File: config.mk
export PLATFORM = asap7
export DESIGN_NAME = cam_pattern_gen_flat
export DESIGN_NICKNAME = d
export VERILOG_FILES = /design/src/rtl/cam_pattern_pkg.sv /design/src/rtl/cam_pattern_gen_if.sv /design/src/rtl/cam_pattern_pixel.sv /design/src/rtl/cam_pattern_gen.sv /design/src/flat_wrapper.sv
export SDC_FILE = /design/constraint.sdc
export NUM_CORES = 1
export LEC_CHECK = 0
export BUFFER_PORTS_ARGS = -buffer_cell BUFx4_ASAP7_75t_R
export CAP_MARGIN = 20
export CORE_MARGIN = 2.5
export CORE_UTILIZATION = 63
export CORNER = WC
export CTS_BUF_LIST = BUFx2_ASAP7_75t_R
export DETAILED_ROUTE_END_ITERATION = 7
export MAX_ROUTING_LAYER = M5
export PLACE_DENSITY = 0.82
export SYNTH_ARGS = -nofsm -noshare
export SYNTH_HDL_FRONTEND = slang
export SYNTH_SLANG_ARGS = --single-unit
File: constraint.sdc
# times in ps, capacitances in fF
create_clock -name cmos_pclk -period 752 [get_ports cmos_pclk]
set_input_delay 112.8 -clock cmos_pclk [delete_from_list [all_inputs] [get_ports cmos_pclk]]
set_output_delay 112.8 -clock cmos_pclk [all_outputs]
set_load 1 [all_outputs]
File: src/rtl/cam_pattern_pkg.sv
// Shared types and colour constants for the camera test-pattern generator.
package cam_pattern_pkg;

  typedef enum logic [2:0] {
    ST_IDLE   = 3'd0,
    ST_VSYNC  = 3'd1,
    ST_VBACK  = 3'd2,
    ST_HBLANK = 3'd3,
    ST_ACTIVE = 3'd4
  } state_t;

  typedef enum logic [1:0] {
    MODE_BARS  = 2'd0,
    MODE_GRAD  = 2'd1,
    MODE_CHECK = 2'd2,
    MODE_FRAME = 2'd3
  } mode_t;

  // RGB565 colour-bar palette, left to right.
  localparam logic [15:0] BAR_WHITE   = 16'hFFFF;
  localparam logic [15:0] BAR_YELLOW  = 16'hFFE0;
  localparam logic [15:0] BAR_CYAN    = 16'h07FF;
  localparam logic [15:0] BAR_GREEN   = 16'h07E0;
  localparam logic [15:0] BAR_MAGENTA = 16'hF81F;
  localparam logic [15:0] BAR_RED     = 16'hF800;
  localparam logic [15:0] BAR_BLUE    = 16'h001F;
  localparam logic [15:0] BAR_BLACK   = 16'h0000;

  function automatic logic [15:0] bar_color(input logic [2:0] idx);
    logic [15:0] c;
    case (idx)
      3'd0:    c = BAR_WHITE;
      3'd1:    c = BAR_YELLOW;
      3'd2:    c = BAR_CYAN;
      3'd3:    c = BAR_GREEN;
      3'd4:    c = BAR_MAGENTA;
      3'd5:    c = BAR_RED;
      3'd6:    c = BAR_BLUE;
      default: c = BAR_BLACK;
    endcase
    return c;
  endfunction

endpackage

File: src/rtl/cam_pattern_gen_if.sv
// Control inputs and DVP-style camera outputs of the pattern generator.
interface cam_pattern_gen_if;
  logic        enable;
  logic [1:0]  mode;
  logic        cmos_vsyn;
  logic        cmos_href;
  logic [7:0]  cmos_data;
  logic        frame_done;
  logic [15:0] frame_cnt;

  // Generator side: takes the run request, drives the camera stream.
  modport master (
    input  enable, mode,
    output cmos_vsyn, cmos_href, cmos_data, frame_done, frame_cnt
  );

  // Consumer side: issues the run request, receives the camera stream.
  modport slave (
    output enable, mode,
    input  cmos_vsyn, cmos_href, cmos_data, frame_done, frame_cnt
  );
endinterface

File: src/rtl/cam_pattern_pixel.sv
// Pure combinational RGB565 colour for one pixel position and pattern mode.
module cam_pattern_pixel
  import cam_pattern_pkg::*;
#(
  parameter int SQ_LOG2 = 5
) (
  input  mode_t       i_mode,
  input  logic [15:0] i_x,
  input  logic [15:0] i_y,
  input  logic [2:0]  i_bar,
  input  logic [7:0]  i_frame,
  output logic [15:0] o_pixel
);

  // Only some coordinate bits matter for any given mode.
  logic w_unused;
  assign w_unused = &{1'b0, i_x, i_y};

  // Select the colour for the current pattern.
  always_comb begin
    o_pixel = 16'h0000;
    case (i_mode)
      MODE_BARS:  o_pixel = bar_color(i_bar);
      MODE_GRAD:  o_pixel = {i_x[7:3], i_x[7:2], i_x[7:3]};
      MODE_CHECK: o_pixel = (i_x[SQ_LOG2] ^ i_y[SQ_LOG2]) ? 16'hFFFF : 16'h0000;
      MODE_FRAME: o_pixel = {i_frame, i_frame};
    endcase
  end

endmodule

File: src/rtl/cam_pattern_gen.sv
// Camera test-pattern generator: emits VSYNC/HREF framing and an RGB565
// byte stream (high byte first) in one of four synthetic patterns.
module cam_pattern_gen
  import cam_pattern_pkg::*;
#(
  parameter int H_ACTIVE = 640,
  parameter int V_ACTIVE = 480,
  parameter int H_BLANK  = 100,
  parameter int V_FRONT  = 1000,
  parameter int V_BACK   = 1000,
  parameter int BAR_W    = 80,
  parameter int SQ_LOG2  = 5
) (
  input  logic              cmos_pclk,
  input  logic              rst,
  cam_pattern_gen_if.master bus
);

  if (H_ACTIVE == 0 || V_ACTIVE == 0 || H_BLANK == 0 ||
      V_FRONT == 0 || V_BACK == 0 || BAR_W == 0) begin : g_bad_zero
    $error("cam_pattern_gen: timing and bar-width parameters must be non-zero");
  end
  if (SQ_LOG2 < 0 || SQ_LOG2 > 15) begin : g_bad_sq
    $error("cam_pattern_gen: SQ_LOG2 must lie in 0..15");
  end

  // Terminal counts for each phase, held at counter width.
  localparam logic [31:0] LAST_VF   = 32'(V_FRONT - 1);
  localparam logic [31:0] LAST_VB   = 32'(V_BACK - 1);
  localparam logic [31:0] LAST_HB   = 32'(H_BLANK - 1);
  localparam logic [31:0] LAST_BYTE = 32'(2 * H_ACTIVE - 1);
  localparam logic [31:0] LAST_BPIX = 32'(BAR_W - 1);
  localparam logic [15:0] LAST_LINE = 16'(V_ACTIVE - 1);

  state_t      r_state,     w_state_nxt;
  logic [31:0] r_cnt,       w_cnt_nxt;
  logic [15:0] r_line,      w_line_nxt;
  logic [15:0] r_x,         w_x_nxt;
  logic        r_phase,     w_phase_nxt;
  logic [2:0]  r_bar,       w_bar_nxt;
  logic [31:0] r_bar_cnt,   w_bar_cnt_nxt;
  mode_t       r_mode,      w_mode_nxt;
  logic [7:0]  r_fnum,      w_fnum_nxt;
  logic [15:0] r_frame_cnt, w_frame_cnt_nxt;
  logic        w_done_nxt;
  logic        w_start;

  logic        r_vsyn, r_href, r_done;
  logic [7:0]  r_data;
  logic        w_vsyn_nxt, w_href_nxt;
  logic [7:0]  w_data_nxt;
  logic [15:0] w_pixel;

  // Colour is evaluated for the upcoming cycle so the data byte is registered
  // in step with HREF.
  cam_pattern_pixel #(
    .SQ_LOG2 (SQ_LOG2)
  ) u_pixel (
    .i_mode  (w_mode_nxt),
    .i_x     (w_x_nxt),
    .i_y     (w_line_nxt),
    .i_bar   (w_bar_nxt),
    .i_frame (w_fnum_nxt),
    .o_pixel (w_pixel)
  );

  // Next-state, position counters and frame bookkeeping.
  always_comb begin
    w_state_nxt     = r_state;
    w_cnt_nxt       = r_cnt;
    w_line_nxt      = r_line;
    w_x_nxt         = r_x;
    w_phase_nxt     = r_phase;
    w_bar_nxt       = r_bar;
    w_bar_cnt_nxt   = r_bar_cnt;
    w_mode_nxt      = r_mode;
    w_fnum_nxt      = r_fnum;
    w_frame_cnt_nxt = r_frame_cnt;
    w_done_nxt      = 1'b0;
    w_start         = 1'b0;

    case (r_state)
      ST_IDLE: begin
        if (bus.enable) w_start = 1'b1;
      end
      ST_VSYNC: begin
        if (r_cnt == LAST_VF) begin
          w_state_nxt = ST_VBACK;
          w_cnt_nxt   = '0;
        end else begin
          w_cnt_nxt = r_cnt + 32'd1;
        end
      end
      ST_VBACK: begin
        if (r_cnt == LAST_VB) begin
          w_state_nxt = ST_HBLANK;
          w_cnt_nxt   = '0;
          w_line_nxt  = '0;
        end else begin
          w_cnt_nxt = r_cnt + 32'd1;
        end
      end
      ST_HBLANK: begin
        if (r_cnt == LAST_HB) begin
          // Every line starts at pixel 0, high byte, first bar.
          w_state_nxt   = ST_ACTIVE;
          w_cnt_nxt     = '0;
          w_x_nxt       = '0;
          w_phase_nxt   = 1'b0;
          w_bar_nxt     = '0;
          w_bar_cnt_nxt = '0;
        end else begin
          w_cnt_nxt = r_cnt + 32'd1;
        end
      end
      ST_ACTIVE: begin
        if (r_cnt == LAST_BYTE) begin
          if (r_line == LAST_LINE) begin
            w_done_nxt      = 1'b1;
            w_frame_cnt_nxt = r_frame_cnt + 16'd1;
            if (bus.enable) w_start = 1'b1;
            else            w_state_nxt = ST_IDLE;
          end else begin
            w_state_nxt = ST_HBLANK;
            w_cnt_nxt   = '0;
            w_line_nxt  = r_line + 16'd1;
          end
        end else begin
          w_cnt_nxt   = r_cnt + 32'd1;
          w_phase_nxt = ~r_phase;
          // Pixel position and bar index step only after the low byte.
          if (r_phase) begin
            w_x_nxt = r_x + 16'd1;
            if (r_bar_cnt == LAST_BPIX) begin
              w_bar_cnt_nxt = '0;
              w_bar_nxt     = r_bar + 3'd1;
            end else begin
              w_bar_cnt_nxt = r_bar_cnt + 32'd1;
            end
          end
        end
      end
      default: w_state_nxt = ST_IDLE;
    endcase

    // Frame start: pattern mode and fill number are frozen for the whole frame.
    // The fill number includes a completion counted on this same edge.
    if (w_start) begin
      w_state_nxt = ST_VSYNC;
      w_cnt_nxt   = '0;
      w_mode_nxt  = mode_t'(bus.mode);
      w_fnum_nxt  = w_frame_cnt_nxt[7:0];
    end
  end

  // Output values for the upcoming cycle; data is forced to zero off-line.
  always_comb begin
    w_vsyn_nxt = (w_state_nxt == ST_VSYNC);
    w_href_nxt = (w_state_nxt == ST_ACTIVE);
    w_data_nxt = 8'h00;
    if (w_href_nxt) w_data_nxt = w_phase_nxt ? w_pixel[7:0] : w_pixel[15:8];
  end

  // State, counters and registered outputs.
  always_ff @(posedge cmos_pclk) begin
    if (rst) begin
      r_state     <= ST_IDLE;
      r_cnt       <= '0;
      r_line      <= '0;
      r_x         <= '0;
      r_phase     <= 1'b0;
      r_bar       <= '0;
      r_bar_cnt   <= '0;
      r_mode      <= MODE_BARS;
      r_fnum      <= '0;
      r_frame_cnt <= '0;
      r_vsyn      <= 1'b0;
      r_href      <= 1'b0;
      r_data      <= 8'h00;
      r_done      <= 1'b0;
    end else begin
      r_state     <= w_state_nxt;
      r_cnt       <= w_cnt_nxt;
      r_line      <= w_line_nxt;
      r_x         <= w_x_nxt;
      r_phase     <= w_phase_nxt;
      r_bar       <= w_bar_nxt;
      r_bar_cnt   <= w_bar_cnt_nxt;
      r_mode      <= w_mode_nxt;
      r_fnum      <= w_fnum_nxt;
      r_frame_cnt <= w_frame_cnt_nxt;
      r_vsyn      <= w_vsyn_nxt;
      r_href      <= w_href_nxt;
      r_data      <= w_data_nxt;
      r_done      <= w_done_nxt;
    end
  end

  assign bus.cmos_vsyn  = r_vsyn;
  assign bus.cmos_href  = r_href;
  assign bus.cmos_data  = r_data;
  assign bus.frame_done = r_done;
  assign bus.frame_cnt  = r_frame_cnt;

endmodule

File: src/flat_wrapper.sv
// flat-port wrapper written by rule: the top's interface ports become plain ports
module cam_pattern_gen_flat import cam_pattern_pkg::*;
#(
  parameter int H_ACTIVE = 640,
  parameter int V_ACTIVE = 480,
  parameter int H_BLANK  = 100,
  parameter int V_FRONT  = 1000,
  parameter int V_BACK   = 1000,
  parameter int BAR_W    = 80,
  parameter int SQ_LOG2  = 5
)
  (cmos_pclk, rst, bus_enable, bus_mode, bus_cmos_vsyn, bus_cmos_href, bus_cmos_data, bus_frame_done, bus_frame_cnt);
  cam_pattern_gen_if bus_i ();
  input  logic cmos_pclk;
  input  logic rst;
  input wire logic [$bits(bus_i.enable)-1:0] bus_enable;
  input wire logic [$bits(bus_i.mode)-1:0] bus_mode;
  output wire logic [$bits(bus_i.cmos_vsyn)-1:0] bus_cmos_vsyn;
  output wire logic [$bits(bus_i.cmos_href)-1:0] bus_cmos_href;
  output wire logic [$bits(bus_i.cmos_data)-1:0] bus_cmos_data;
  output wire logic [$bits(bus_i.frame_done)-1:0] bus_frame_done;
  output wire logic [$bits(bus_i.frame_cnt)-1:0] bus_frame_cnt;
  assign bus_i.enable = bus_enable;
  assign bus_i.mode = bus_mode;
  assign bus_cmos_vsyn = bus_i.cmos_vsyn;
  assign bus_cmos_href = bus_i.cmos_href;
  assign bus_cmos_data = bus_i.cmos_data;
  assign bus_frame_done = bus_i.frame_done;
  assign bus_frame_cnt = bus_i.frame_cnt;
  cam_pattern_gen #(.H_ACTIVE(H_ACTIVE), .V_ACTIVE(V_ACTIVE), .H_BLANK(H_BLANK), .V_FRONT(V_FRONT), .V_BACK(V_BACK), .BAR_W(BAR_W), .SQ_LOG2(SQ_LOG2)) u_core (.cmos_pclk(cmos_pclk), .rst(rst), .bus(bus_i));
endmodule
Word level (Yosys, flattened, before mapping)
Cells that the tools add are included.
{"block": "totals", "ff_bits": 140, "latch_bits": 0, "ramBits": 0, "romBits": 0, "mem_count": 0}
{"block": "classes", "addsub": 6, "multipliers": 0, "div_mod_pow": 0, "order_cmp": 0, "n_eq_ne": 27, "shift": 0, "n_mux": 48, "bitwise": 5, "n_reduce_logical": 14}
{"op": "$mux W32", "count": 8}
{"op": "$mux W16", "count": 7}
{"op": "$pmux W16 S7", "count": 1}
{"op": "$pmux W32 S3", "count": 1}
{"op": "$add A32 B1 Y32 const B", "count": 2}
{"op": "$eq A32 B7 Y1 const B", "count": 2}
{"op": "$pmux W16 S2", "count": 2}
{"op": "$pmux W16 S4", "count": 1}
{"op": "$pmux W32 S2", "count": 1}
{"op": "$add A16 B1 Y16 const B", "count": 3}
{"op": "$mux W8", "count": 5}
{"op": "$mux W3", "count": 11}
{"op": "$eq A32 B10 Y1 const B", "count": 1}
{"op": "$eq A32 B11 Y1 const B", "count": 1}
{"op": "$eq A16 B9 Y1 const B", "count": 1}
{"op": "$eq A3 B3 Y1 const B", "count": 5}
{"op": "$pmux W3 S5", "count": 1}
{"op": "$eq A3 B2 Y1 const B", "count": 4}
{"op": "$eq A3 B1 Y1 const B", "count": 3}
{"op": "$ne A2 B1 Y1 const B", "count": 4}
{"op": "$reduce_and A4 Y1", "count": 2}
{"op": "$logic_not A3 Y1", "count": 2}
{"op": "$mux W1", "count": 6}
{"op": "$pmux W3 S2", "count": 1}
{"op": "other kinds (16)", "count": 25}

Depth between registers and ports, before layout
Gate-level depths: netlist (run 1).
{"block": "depth", "depth_word": 9, "mapped_depth": 11}

Cells and area by module
A second synthesis (run 1) with hierarchy kept.
{"block": "unflattened", "hier_cells": 956, "area_unflattened_um2": 118.011}
{"mod": "cam_pattern_gen", "instances": 1, "cells_each": 907, "area_each_um2": 112.514, "seq_area_each_um2": 40.532}
{"mod": "cam_pattern_pixel", "instances": 1, "cells_each": 49, "area_each_um2": 5.497, "seq_area_each_um2": 0.000}

Least setup slack after synthesis (run 1)
Ideal clock, no wire load.
{"block": "synth_path", "path_kind": "register to register", "from": "reg u_core.r_line[7]", "to": "reg u_core.r_frame_cnt[15] (netlist: u_core.bus.frame_cnt[15])", "arrival_ps": 654.6, "required_ps": 723.9, "setup_slack_ps": 69.3, "stages_incl_launch_ff": 9, "n_path_buf": 0, "period_less_slack_ps": 682.7, "cell_sequence": "DFFHQNx1 -> OR4x1 -> OR5x1 -> OR5x1 -> OR5x1 -> OR5x1 -> OR4x1 -> XNOR2x1 -> AND2x2"}
{"block": "synth_between", "elab_chain_cells": 2}
{"element": "start, declared", "line": "cam_pattern_gen.sv:37", "text": "logic [15:0] r_line, w_line_nxt;"}
{"element": "start signal, assigned", "line": "cam_pattern_gen.sv:184", "text": "r_line <= w_line_nxt;"}
{"element": "$eq A16 B9 Y1", "line": "cam_pattern_gen.sv:118", "text": "if (r_line == LAST_LINE) begin"}
{"element": "$reduce_and A3 Y1 (no source line)"}
{"element": "end signal, assigned", "line": "cam_pattern_gen.sv:191", "text": "r_frame_cnt <= w_frame_cnt_nxt;"}
{"element": "end, declared", "line": "cam_pattern_gen.sv:44", "text": "logic [15:0] r_frame_cnt, w_frame_cnt_nxt;"}
No other way between the ends.
A chain may end at the register's enable or synchronous reset.

Worst setup path in the final report (run 1)
{"block": "layout_path", "from": "reg u_core.r_line[3]", "to": "reg u_core.r_frame_cnt[15] (netlist: u_core.bus.frame_cnt[15])"}
Same word-level chain as after synthesis.

==> flow_metrics.py, run 1 <==
metrics = {
    "logic_synthesis": {
        "seq_area_frac_synth": 0.368,
        "synth_seq_cells": 131,
        "synth_cells": 804,
        "syn_avg_cell_area_um2": 0.129,
        "synth_area_um2": 104,
        "async_flop_share": 0,
        "yosysWarnings": 1,
        "synth_ff_type": "DFFHQNx1",
        "syn_nets": 809,
        "ys_types": 31,
    },
    "global_route": {
        "overflow": 0,
        "grt_pass1_vias": 6709,
        "grt_pass1_wl_mm": 3.14,
        "grt_max_degree": 33,
        "grt_usage": 0.0939,
    },
    "setup_path": {
        "crit_path_cell_trace": "OR4x1 > OR5x1 > OR5x1 > OR5x1 > OR5x1 > OR4x1 > XNOR2x1 > AND2x2",
        "crit_family": "simple AND/OR/NAND/NOR gates",
        "cp-end-kind": "flop",
        "cp.arrival_ps": 823,
        "crit_path_frequent_cell": "OR5x1",
        "cp.required_ps": 860,
        "max_stage_delay_ps": 109,
        "cp-start-kind": "flop",
        "path_class": "flop to flop",
        "slowest_stage": "DFFHQNx1",
        "crit_fanout": 5,
        "crit_buf_inv": 0,
    },
    "sta": {
        "finalCriticalPeriod_ps": 715,
        "setup_tns_ps": 0,
        "hold_violations": 0,
        "worst_pin_slew_ps": 156,
        "rsz0062_at_grt": "no",
        "fin_skew_ps": 12.5,
        "min_period_over_period": 0.950,
        "setup_viol": 0,
        "whs_ps": 27.7,
        "worst_slack_ps": 37.3,
        "final-max-slew-violation-count": 0,
        "slew_headroom": 0.512,
        "clock.fmax_mhz": 1400,
    },
    "drt": {
        "vias_per_cell": 7.78,
        "post-route-drc-count": 0,
        "wl_per_cell_um": 2.05,
        "dr.pass1.iters": 7,
        "vias": 7257,
        "drtAntennaViolNets": 0,
        "routed_wirelength_mm": 1.91,
        "drtIter0Drc": 255,
    },
    "outcome": {
        "outcome": "finished, final reports clean",
    },
    "placement": {
        "io_buffers": 31,
        "place_hpwl_mm": 1.44,
        "place.gp.congestion": 0.624,
        "post-place-ws_ps": 51.1,
    },
    "layout": {
        "drive_gt1_frac": 0.321,
        "multi_input_comb_area_um2": 60.1,
        "diodes": 0,
        "areaGrowthSynthToFinish_pct": 6.07,
        "fin_util": 0.693,
        "layout.nets": 833,
        "fill_cells": 801,
        "seqCellArea_um2": 38.2,
    },
    "die": {
        "core_area_um2": 159,
        "dieArea_um2": 318,
        "die_w_um": 17.8,
        "fp-row-count": 46,
        "initial_utilization": 0.653,
        "die_h_um": 17.8,
        "num_io_pins": 32,
    },
    "clock_tree": {
        "cts_buffers": 17,
        "postCtsSetupBuffers": 0,
        "insertion_delay_ps": 130,
        "cts_tree": "built",
        "cts.path.max_buffers": 2,
        "cts_hold_buf": 0,
        "cts_sinks": 131,
        "ctsResizeCount": 0,
        "clk_pin_slew_ps": 59,
        "cts_max_level": 4,
        "ctsRootBufferMaster": "BUFx2",
    },
    "power_and_ir_drop": {
        "vdd_drop_max_mv": 0.962,
        "total_power_mw": 0.270,
        "p_per_area_nw_per_um2": 2450,
        "p_leak_nw": 1540,
    },
    "flow_run": {
        "max_cap_viol_count": 0,
    },
    "worst_hold_path": {
        "min_path_type": "primary input to flop",
    },
}
-- synth_stat cells (7+ instances only) --
| cell | count | area (um2) |
|---|---|---|
| AND2x2 | 70 | 6.12 |
| OA21x2 | 18 | 1.84 |
| OAI21x1 | 29 | 3.38 |
| NAND2x1 | 51 | 4.46 |
| AND4x1 | 29 | 2.96 |
| OR2x2 | 33 | 2.89 |
| BUFx2 | 37 | 2.70 |
| DFFHQNx1 | 131 | 38.2 |
| AND5x1 | 13 | 1.52 |
| AO32x1 | 7 | 0.816 |
| XOR2x2 | 29 | 4.65 |
| AND3x1 | 70 | 6.12 |
| OA211x2 | 17 | 1.98 |
| OA22x2 | 7 | 1.02 |
| OR3x1 | 39 | 3.41 |
| XNOR2x2 | 11 | 1.76 |
| AOI21x1 | 11 | 1.28 |
| OR5x1 | 25 | 2.92 |
| AO21x1 | 30 | 2.62 |
| NOR2x1 | 27 | 2.36 |
| OR4x1 | 32 | 3.27 |
| INVx1 | 60 | 2.62 |
-- layer usage --
| metal | track usage | up-vias | wire length [um] |
|---|---|---|---|
| M5 | 0.0163 | 0 | 33 |
| M2 | 0.165 | 3934 | 755 |
| M1 | - | 2916 | - |
| M3 | 0.147 | 368 | 966 |
| M6 | - | 0 | 0 |
| M7 | - | - | 0 |
| M4 | 0.0195 | 39 | 153 |
-- path summary, 6_finish.rpt --
| kind | slack (ps) | cells past startpoint | startpoint | end |
|---|---|---|---|---|
| worst max-delay path | 37 | 8 | u_core.r_line[3]$_SDFFE_PP0P_ | u_core.bus.frame_cnt[15]$_SDFFE_PP0P_ |
| worst min register to register | 92 | 1 | u_core.r_line[3]$_SDFFE_PP0P_ | u_core.r_line[3]$_SDFFE_PP0P_ |
| worst min-delay path | 28 | 2 | rst | u_core.r_x[1]$_SDFFE_PP0P_ |
| worst max register to register | 37 | 8 | u_core.r_line[3]$_SDFFE_PP0P_ | u_core.bus.frame_cnt[15]$_SDFFE_PP0P_ |
-- cell families after synthesis --
kind of cell           synth area share
AND/OR/NAND/NOR                   0.358
flip-flops                        0.368
buffers and inverters            0.0529
AO/OA/AOI/OAI                     0.156
XOR/XNOR                         0.0652
-- cell usage in the layout (no fill, tap or decap), types with 18 or more instances in the layout --
| master | n |
|---|---|
| AND4x1 | 29 |
| AND2x2 | 70 |
| BUFx4 | 31 |
| AO21x1 | 30 |
| DFFHQNx1 | 131 |
| NOR2x1 | 27 |
| INVx1 | 60 |
| AND3x1 | 70 |
| OA21x2 | 18 |
| OAI21x1 | 29 |
| OR3x1 | 39 |
| NAND2x1 | 51 |
| OR2x2 | 33 |
| OR5x1 | 25 |
| BUFx2 | 30 |
| XOR2x2 | 29 |
| OR4x1 | 32 |
-- state kept, by name, indices dropped and copies added, names as in the netlist --
name and count:
u_core.r_mode 2, u_core.r_bar_cnt 32, u_core.r_x 8, u_core.r_bar 3
u_core.r_cnt 32, u_core.r_fnum 8, u_core.bus.frame_cnt 16, u_core.bus.cmos_data 8
u_core.r_line 16, u_core.bus.cmos_href 1, u_core.bus.cmos_vsyn 1, u_core.r_state 2
u_core.r_phase 1, u_core.bus.frame_done 1
-- report_power, final --
part	switching, mW	total, mW	leakage, nW	internal (mW)
logic	0.00946	0.0179	1180	0.00728
registers	0.00102	0.164	331	0.163
clock network	0.0631	0.0879	33.0	0.0248
total	0.0736	0.270	1540	0.195
-- per-stage QoR --
step	cells	area [um2]
finish	933	110
global route	933	110
CTS	933	110
detailed placement	901	108
global placement	901	108
floorplan	804	104
-- area by class of cell --
class                   count  share of cell area
flip-flops and latches    131               0.347
clock buffers              17              0.0113
multi-input cells         574               0.546
repair buffers             44              0.0373
clock inverters            15              0.0103
inverters                  60              0.0238
well taps                  92              0.0244
(Power assumes the default switching activity.)
==> inputs of run 2 (changes only) <==
--- a/config.mk
+++ b/config.mk
@@ -8,12 +8,12 @@
 export BUFFER_PORTS_ARGS = -buffer_cell BUFx4_ASAP7_75t_R
 export CAP_MARGIN = 20
 export CORE_MARGIN = 2.5
-export CORE_UTILIZATION = 63
+export CORE_UTILIZATION = 25
 export CORNER = WC
 export CTS_BUF_LIST = BUFx2_ASAP7_75t_R
 export DETAILED_ROUTE_END_ITERATION = 7
 export MAX_ROUTING_LAYER = M5
-export PLACE_DENSITY = 0.82
+export PLACE_DENSITY = 0.4
 export SYNTH_ARGS = -nofsm -noshare
 export SYNTH_HDL_FRONTEND = slang
 export SYNTH_SLANG_ARGS = --single-unit
==> flow_metrics.py, run 2 (same netlist as run 1, synthesis figures left out) <==
metrics = {
    "outcome": {
        "outcome": "finished, final reports clean",
    },
    "drt": {
        "wl_m4_um": 93,
        "routed_wirelength_mm": 2.23,
        "dr.pass1.iters": 4,
        "vias": 6983,
        "drtAntennaViolNets": 0,
        "m3WireLength_mm": 1.05,
        "drtIter0Drc": 165,
        "wl_m2_mm": 1.04,
        "wl_per_cell_um": 2.23,
        "vias_per_cell": 7.01,
        "post-route-drc-count": 0,
    },
    "placement": {
        "post-place-ws_ps": 56.6,
        "dp.cells": 964,
        "io_buffers": 31,
        "place_hpwl_mm": 1.66,
        "place.gp.congestion": 0.574,
    },
    "sta": {
        "finalCriticalPeriod_ps": 703,
        "worst_pin_slew_ps": 189,
        "min_period_over_period": 0.935,
        "worst_slack_ps": 48.6,
        "rsz0062_at_grt": "no",
        "final-max-slew-violation-count": 0,
        "setup_viol": 0,
        "setup_tns_ps": 0,
        "hold_violations": 0,
        "fin_skew_ps": 13.8,
        "clock.fmax_mhz": 1420,
        "slew_headroom": 0.410,
    },
    "flow_run": {
        "max_cap_viol_count": 0,
    },
    "clock_tree": {
        "postCtsSetupBuffers": 0,
        "insertion_delay_ps": 136,
        "clk_pin_slew_ps": 57,
        "cts_sinks": 131,
        "ctsRootBufferMaster": "BUFx2",
        "cts_hold_buf": 0,
        "cts_tree": "built",
        "cts_max_level": 4,
        "ctsResizeCount": 0,
        "cts_buffers": 17,
        "cts.path.max_buffers": 2,
    },
    "die": {
        "dieArea_um2": 644,
        "core_area_um2": 406,
        "fp-row-count": 74,
        "die_w_um": 25.4,
        "num_io_pins": 32,
        "die_h_um": 25.4,
        "initial_utilization": 0.256,
    },
    "layout": {
        "layout_commonest_cell": "DFFHQNx1",
        "layout_common_cells": "DFFHQNx1, AND3x1, AND2x2",
        "diodes": 0,
        "fill_cells": 1842,
        "final_cell_count_no_fill": 996,
        "layout.nets": 840,
        "drive_gt1_frac": 0.327,
        "largestRegisters": "u_core.r_bar_cnt (32), u_core.r_cnt (32)",
        "areaGrowthSynthToFinish_pct": 8.08,
    },
    "global_route": {
        "grt_usage": 0.0546,
        "grt_max_degree": 33,
        "overflow": 0,
        "grt_pass1_vias": 6604,
        "grt_pass1_wl_mm": 3.47,
    },
    "setup_path": {
        "cp-end-kind": "flop",
        "reg2reg_slack_ps": 49,
        "crit_fanout": 11,
        "cp.arrival_ps": 816,
        "cp.required_ps": 865,
        "path_class": "flop to flop",
        "cp-start-kind": "flop",
    },
    "power_and_ir_drop": {
        "total_power_mw": 0.269,
        "p_leak_nw": 1550,
        "p_per_area_nw_per_um2": 2400,
        "vdd_drop_max_mv": 0.695,
    },
    "worst_hold_path": {
        "min_path_type": "primary input to flop",
    },
}
## run 2: cell types whose count changed in the layout (fill, tap and decap cells not counted), sizes merged
cell / change
INV: -3
BUF: +10
## run 2: where the power goes
group          switching (mW)  internal, mW  total [mW]
Sequential            0.00102         0.163       0.164
Clock                  0.0611        0.0256      0.0868
Combinational         0.00986       0.00741      0.0185
Total                  0.0720         0.196       0.269
## run 2: path summary, 6_finish.rpt
| path | start | cells after the start | endpoint |
|---|---|---|---|
| worst max-delay path | u_core.r_cnt[29]$_SDFFE_PP0P_ | 9 | u_core.r_bar_cnt[10]$_SDFFE_PP0P_ |
| worst min-delay path | rst | 2 | u_core.r_x[0]$_SDFFE_PP0P_ |
| worst max register to register | u_core.r_cnt[29]$_SDFFE_PP0P_ | 9 | u_core.r_bar_cnt[10]$_SDFFE_PP0P_ |
| worst min register to register | u_core.r_line[3]$_SDFFE_PP0P_ | 1 | u_core.r_line[3]$_SDFFE_PP0P_ |
## run 2: layer usage
metal  track usage  share of wire
M7               -              0
M6               -              0
M5          0.0120          0.020
M4          0.0134          0.042
M3          0.0797           0.47
M2          0.0993           0.47
## run 2: layout make-up
cell class | instances | area [um2] | area share
Clock inverter | 12 | 0.846 | 0.00754
Sequential cell | 131 | 38.2 | 0.340
Clock buffer | 20 | 1.46 | 0.0130
Tap cell | 148 | 4.32 | 0.0385
Timing Repair Buffer | 51 | 4.64 | 0.0413
Inverter | 60 | 2.62 | 0.0234
Multi-Input combinational cell | 574 | 60.1 | 0.536
## run 2: worst max-delay path: stages, from the launching register on
cell      delay, ps
DFFHQNx1        109
AND4x1           92
AND3x1           62
AND5x1           71
AOI21x1          25
BUFx2            62
OR5x1           102
OR4x1            74
XOR2x2           53
AND2x2           28
## run 2: stage by stage
stage	cell area, um2	util	hold WS, ps
CTS	112	0.277	12.2
global placement	110	0.271	88.0
detailed placement	110	0.271	89.2
global route	112	0.277	4.63
finish	112	0.277	25.5
floorplan	104	-	83.4
==> inputs of run 3 (changes only) <==
--- a/config.mk
+++ b/config.mk
@@ -14,6 +14,7 @@
 export DETAILED_ROUTE_END_ITERATION = 7
 export MAX_ROUTING_LAYER = M5
 export PLACE_DENSITY = 0.4
+export REMOVE_ABC_BUFFERS = 1
 export SYNTH_ARGS = -nofsm -noshare
 export SYNTH_HDL_FRONTEND = slang
 export SYNTH_SLANG_ARGS = --single-unit
==> flow_metrics.py, run 3 (same netlist as run 1, synthesis figures left out) <==
metrics = {
    "global_route": {
        "grt_pass1_wl_mm": 3.49,
        "overflow": 0,
        "grt_usage": 0.0549,
        "use_m3": 0.0811,
        "grt_pass1_vias": 6500,
        "grtUsagem2": 0.100,
        "grt_max_degree": 34,
        "grt_util_m4": 0.0102,
        "grt-busiest-layer": "M2",
    },
    "setup_path": {
        "crit_path_end": "u_core.r_bar_cnt[20]$_SDFFE_PP0P_",
        "path_class": "flop to flop",
        "cp-end-kind": "flop",
        "cp-startpoint": "u_core.r_cnt[29]$_SDFFE_PP0P_",
        "cp.depth": 9,
        "cp.arrival_ps": 819,
        "regToRegEndpoint": "u_core.r_bar_cnt[20]$_SDFFE_PP0P_",
        "crit_path_cell_trace": "AND4x1 > AND3x1 > AND5x1 > AOI21x1 > OR5x1 > BUFx2 > OR3x1 > XOR2x2 > AND2x2",
        "crit_buf_inv": 1,
        "reg2reg_slack_ps": 42,
        "crit_fanout": 9,
        "cp-start-kind": "flop",
        "max_stage_delay_ps": 114,
        "slowest_stage": "OR5x1",
        "crit_family": "simple AND/OR/NAND/NOR gates",
        "r2r-start": "u_core.r_cnt[29]$_SDFFE_PP0P_",
        "r2r_cells": 9,
        "cp.required_ps": 861,
    },
    "layout": {
        "seqCellArea_um2": 38.2,
        "fin_util": 0.276,
        "diodes": 0,
        "largestRegisters": "u_core.r_bar_cnt (32), u_core.r_cnt (32)",
        "drive_gt1_frac": 0.324,
        "multi_input_comb_area_um2": 60.1,
        "layout_commonest_cell": "DFFHQNx1",
        "fill_cells": 1823,
        "areaGrowthSynthToFinish_pct": 7.85,
        "layout.nets": 837,
        "layout_common_cells": "DFFHQNx1, AND3x1, AND2x2",
        "design_area_um2": 112,
        "final_cell_count_no_fill": 993,
    },
    "drt": {
        "drtIter0Drc": 180,
        "wl_m4_um": 87,
        "wl_m2_mm": 1.03,
        "routed_wirelength_mm": 2.23,
        "vias_per_cell": 7.05,
        "drtAntennaViolNets": 0,
        "post-route-drc-count": 0,
        "m3WireLength_mm": 1.06,
        "dr.pass1.iters": 4,
        "wl_per_cell_um": 2.24,
        "vias": 7003,
    },
    "clock_tree": {
        "cts.path.max_buffers": 2,
        "cts_buffers": 17,
        "insertion_delay_ps": 136,
        "ctsResizeCount": 0,
        "cts_hold_buf": 0,
        "clk_pin_slew_ps": 54,
        "cts_sinks": 131,
        "postCtsSetupBuffers": 0,
        "cts_max_level": 4,
        "ctsRootBufferMaster": "BUFx2",
        "cts_tree": "built",
    },
    "placement": {
        "io_buffers": 31,
        "place_area_um2": 110,
        "place_hpwl_mm": 1.67,
        "place.gp.congestion": 0.577,
        "dp.cells": 961,
    },
    "power_and_ir_drop": {
        "p_leak_nw": 1550,
        "p_per_area_nw_per_um2": 2400,
        "vdd_drop_max_mv": 0.706,
    },
    "die": {
        "die_w_um": 25.4,
        "fp-row-count": 74,
        "core_area_um2": 406,
        "num_io_pins": 32,
        "dieArea_um2": 644,
        "initial_utilization": 0.256,
        "die_h_um": 25.4,
    },
    "sta": {
        "setup_viol": 0,
        "slew_headroom": 0.451,
        "rsz0062_at_grt": "no",
        "min_period_over_period": 0.944,
        "whs_ps": 24.6,
        "finalCriticalPeriod_ps": 710,
        "clock.fmax_mhz": 1410,
        "hold_violations": 0,
        "worst_pin_slew_ps": 176,
        "final-max-slew-violation-count": 0,
        "fin_skew_ps": 12.7,
    },
    "worst_hold_path": {
        "min_path_type": "primary input to flop",
        "worstHoldStart": "rst",
    },
    "outcome": {
        "outcome": "finished, final reports clean",
    },
    "flow_run": {
        "max_cap_viol_count": 0,
    },
}
run 3: layer usage:
layer | up-vias | part of all wire
M2 | 3890 | 0.46
M6 | 0 | 0
M3 | 161 | 0.48
M1 | 2924 | -
M4 | 28 | 0.039
M7 | - | 0
M5 | 0 | 0.021
run 3: power by group:
| part | switching [mW] | total (mW) | internal [mW] |
|---|---|---|---|
| combinational | 0.00971 | 0.0182 | 0.00735 |
| sequential | 0.00100 | 0.164 | 0.163 |
| clock | 0.0613 | 0.0868 | 0.0255 |
| total | 0.0720 | 0.269 | 0.195 |
run 3: final cells by class:
class | count | area share
clock inverters | 12 | 0.00729
well taps | 148 | 0.0385
clock buffers | 20 | 0.0130
flip-flops and latches | 131 | 0.341
repair buffers | 48 | 0.0396
inverters | 60 | 0.0234
multi-input cells | 574 | 0.537
run 3: worst min-delay path by stage:
stage                                          to  cells past startpoint
floorplan           u_core.r_line[3]$_SDFFE_PP0P_                      1
global placement    u_core.r_line[3]$_SDFFE_PP0P_                      1
detailed placement  u_core.r_line[3]$_SDFFE_PP0P_                      1
CTS                    u_core.r_x[1]$_SDFFE_PP0P_                      2
global route           u_core.r_x[1]$_SDFFE_PP0P_                      2
finish                 u_core.r_x[1]$_SDFFE_PP0P_                      2
run 3: stage by stage:
step / setup WS (ps) / TNS (ps) / power, mW
3_3_place_gp: 54.8 / 0 / 0.190
5_1_grt: 19.7 / 0 / 0.280
4_1_cts: 40.6 / 0 / 0.273
2_1_floorplan: -2.49 / -2.49 / 0.185
3_5_place_dp: 51.3 / 0 / 0.190
6_report: 41.7 / 0 / 0.269
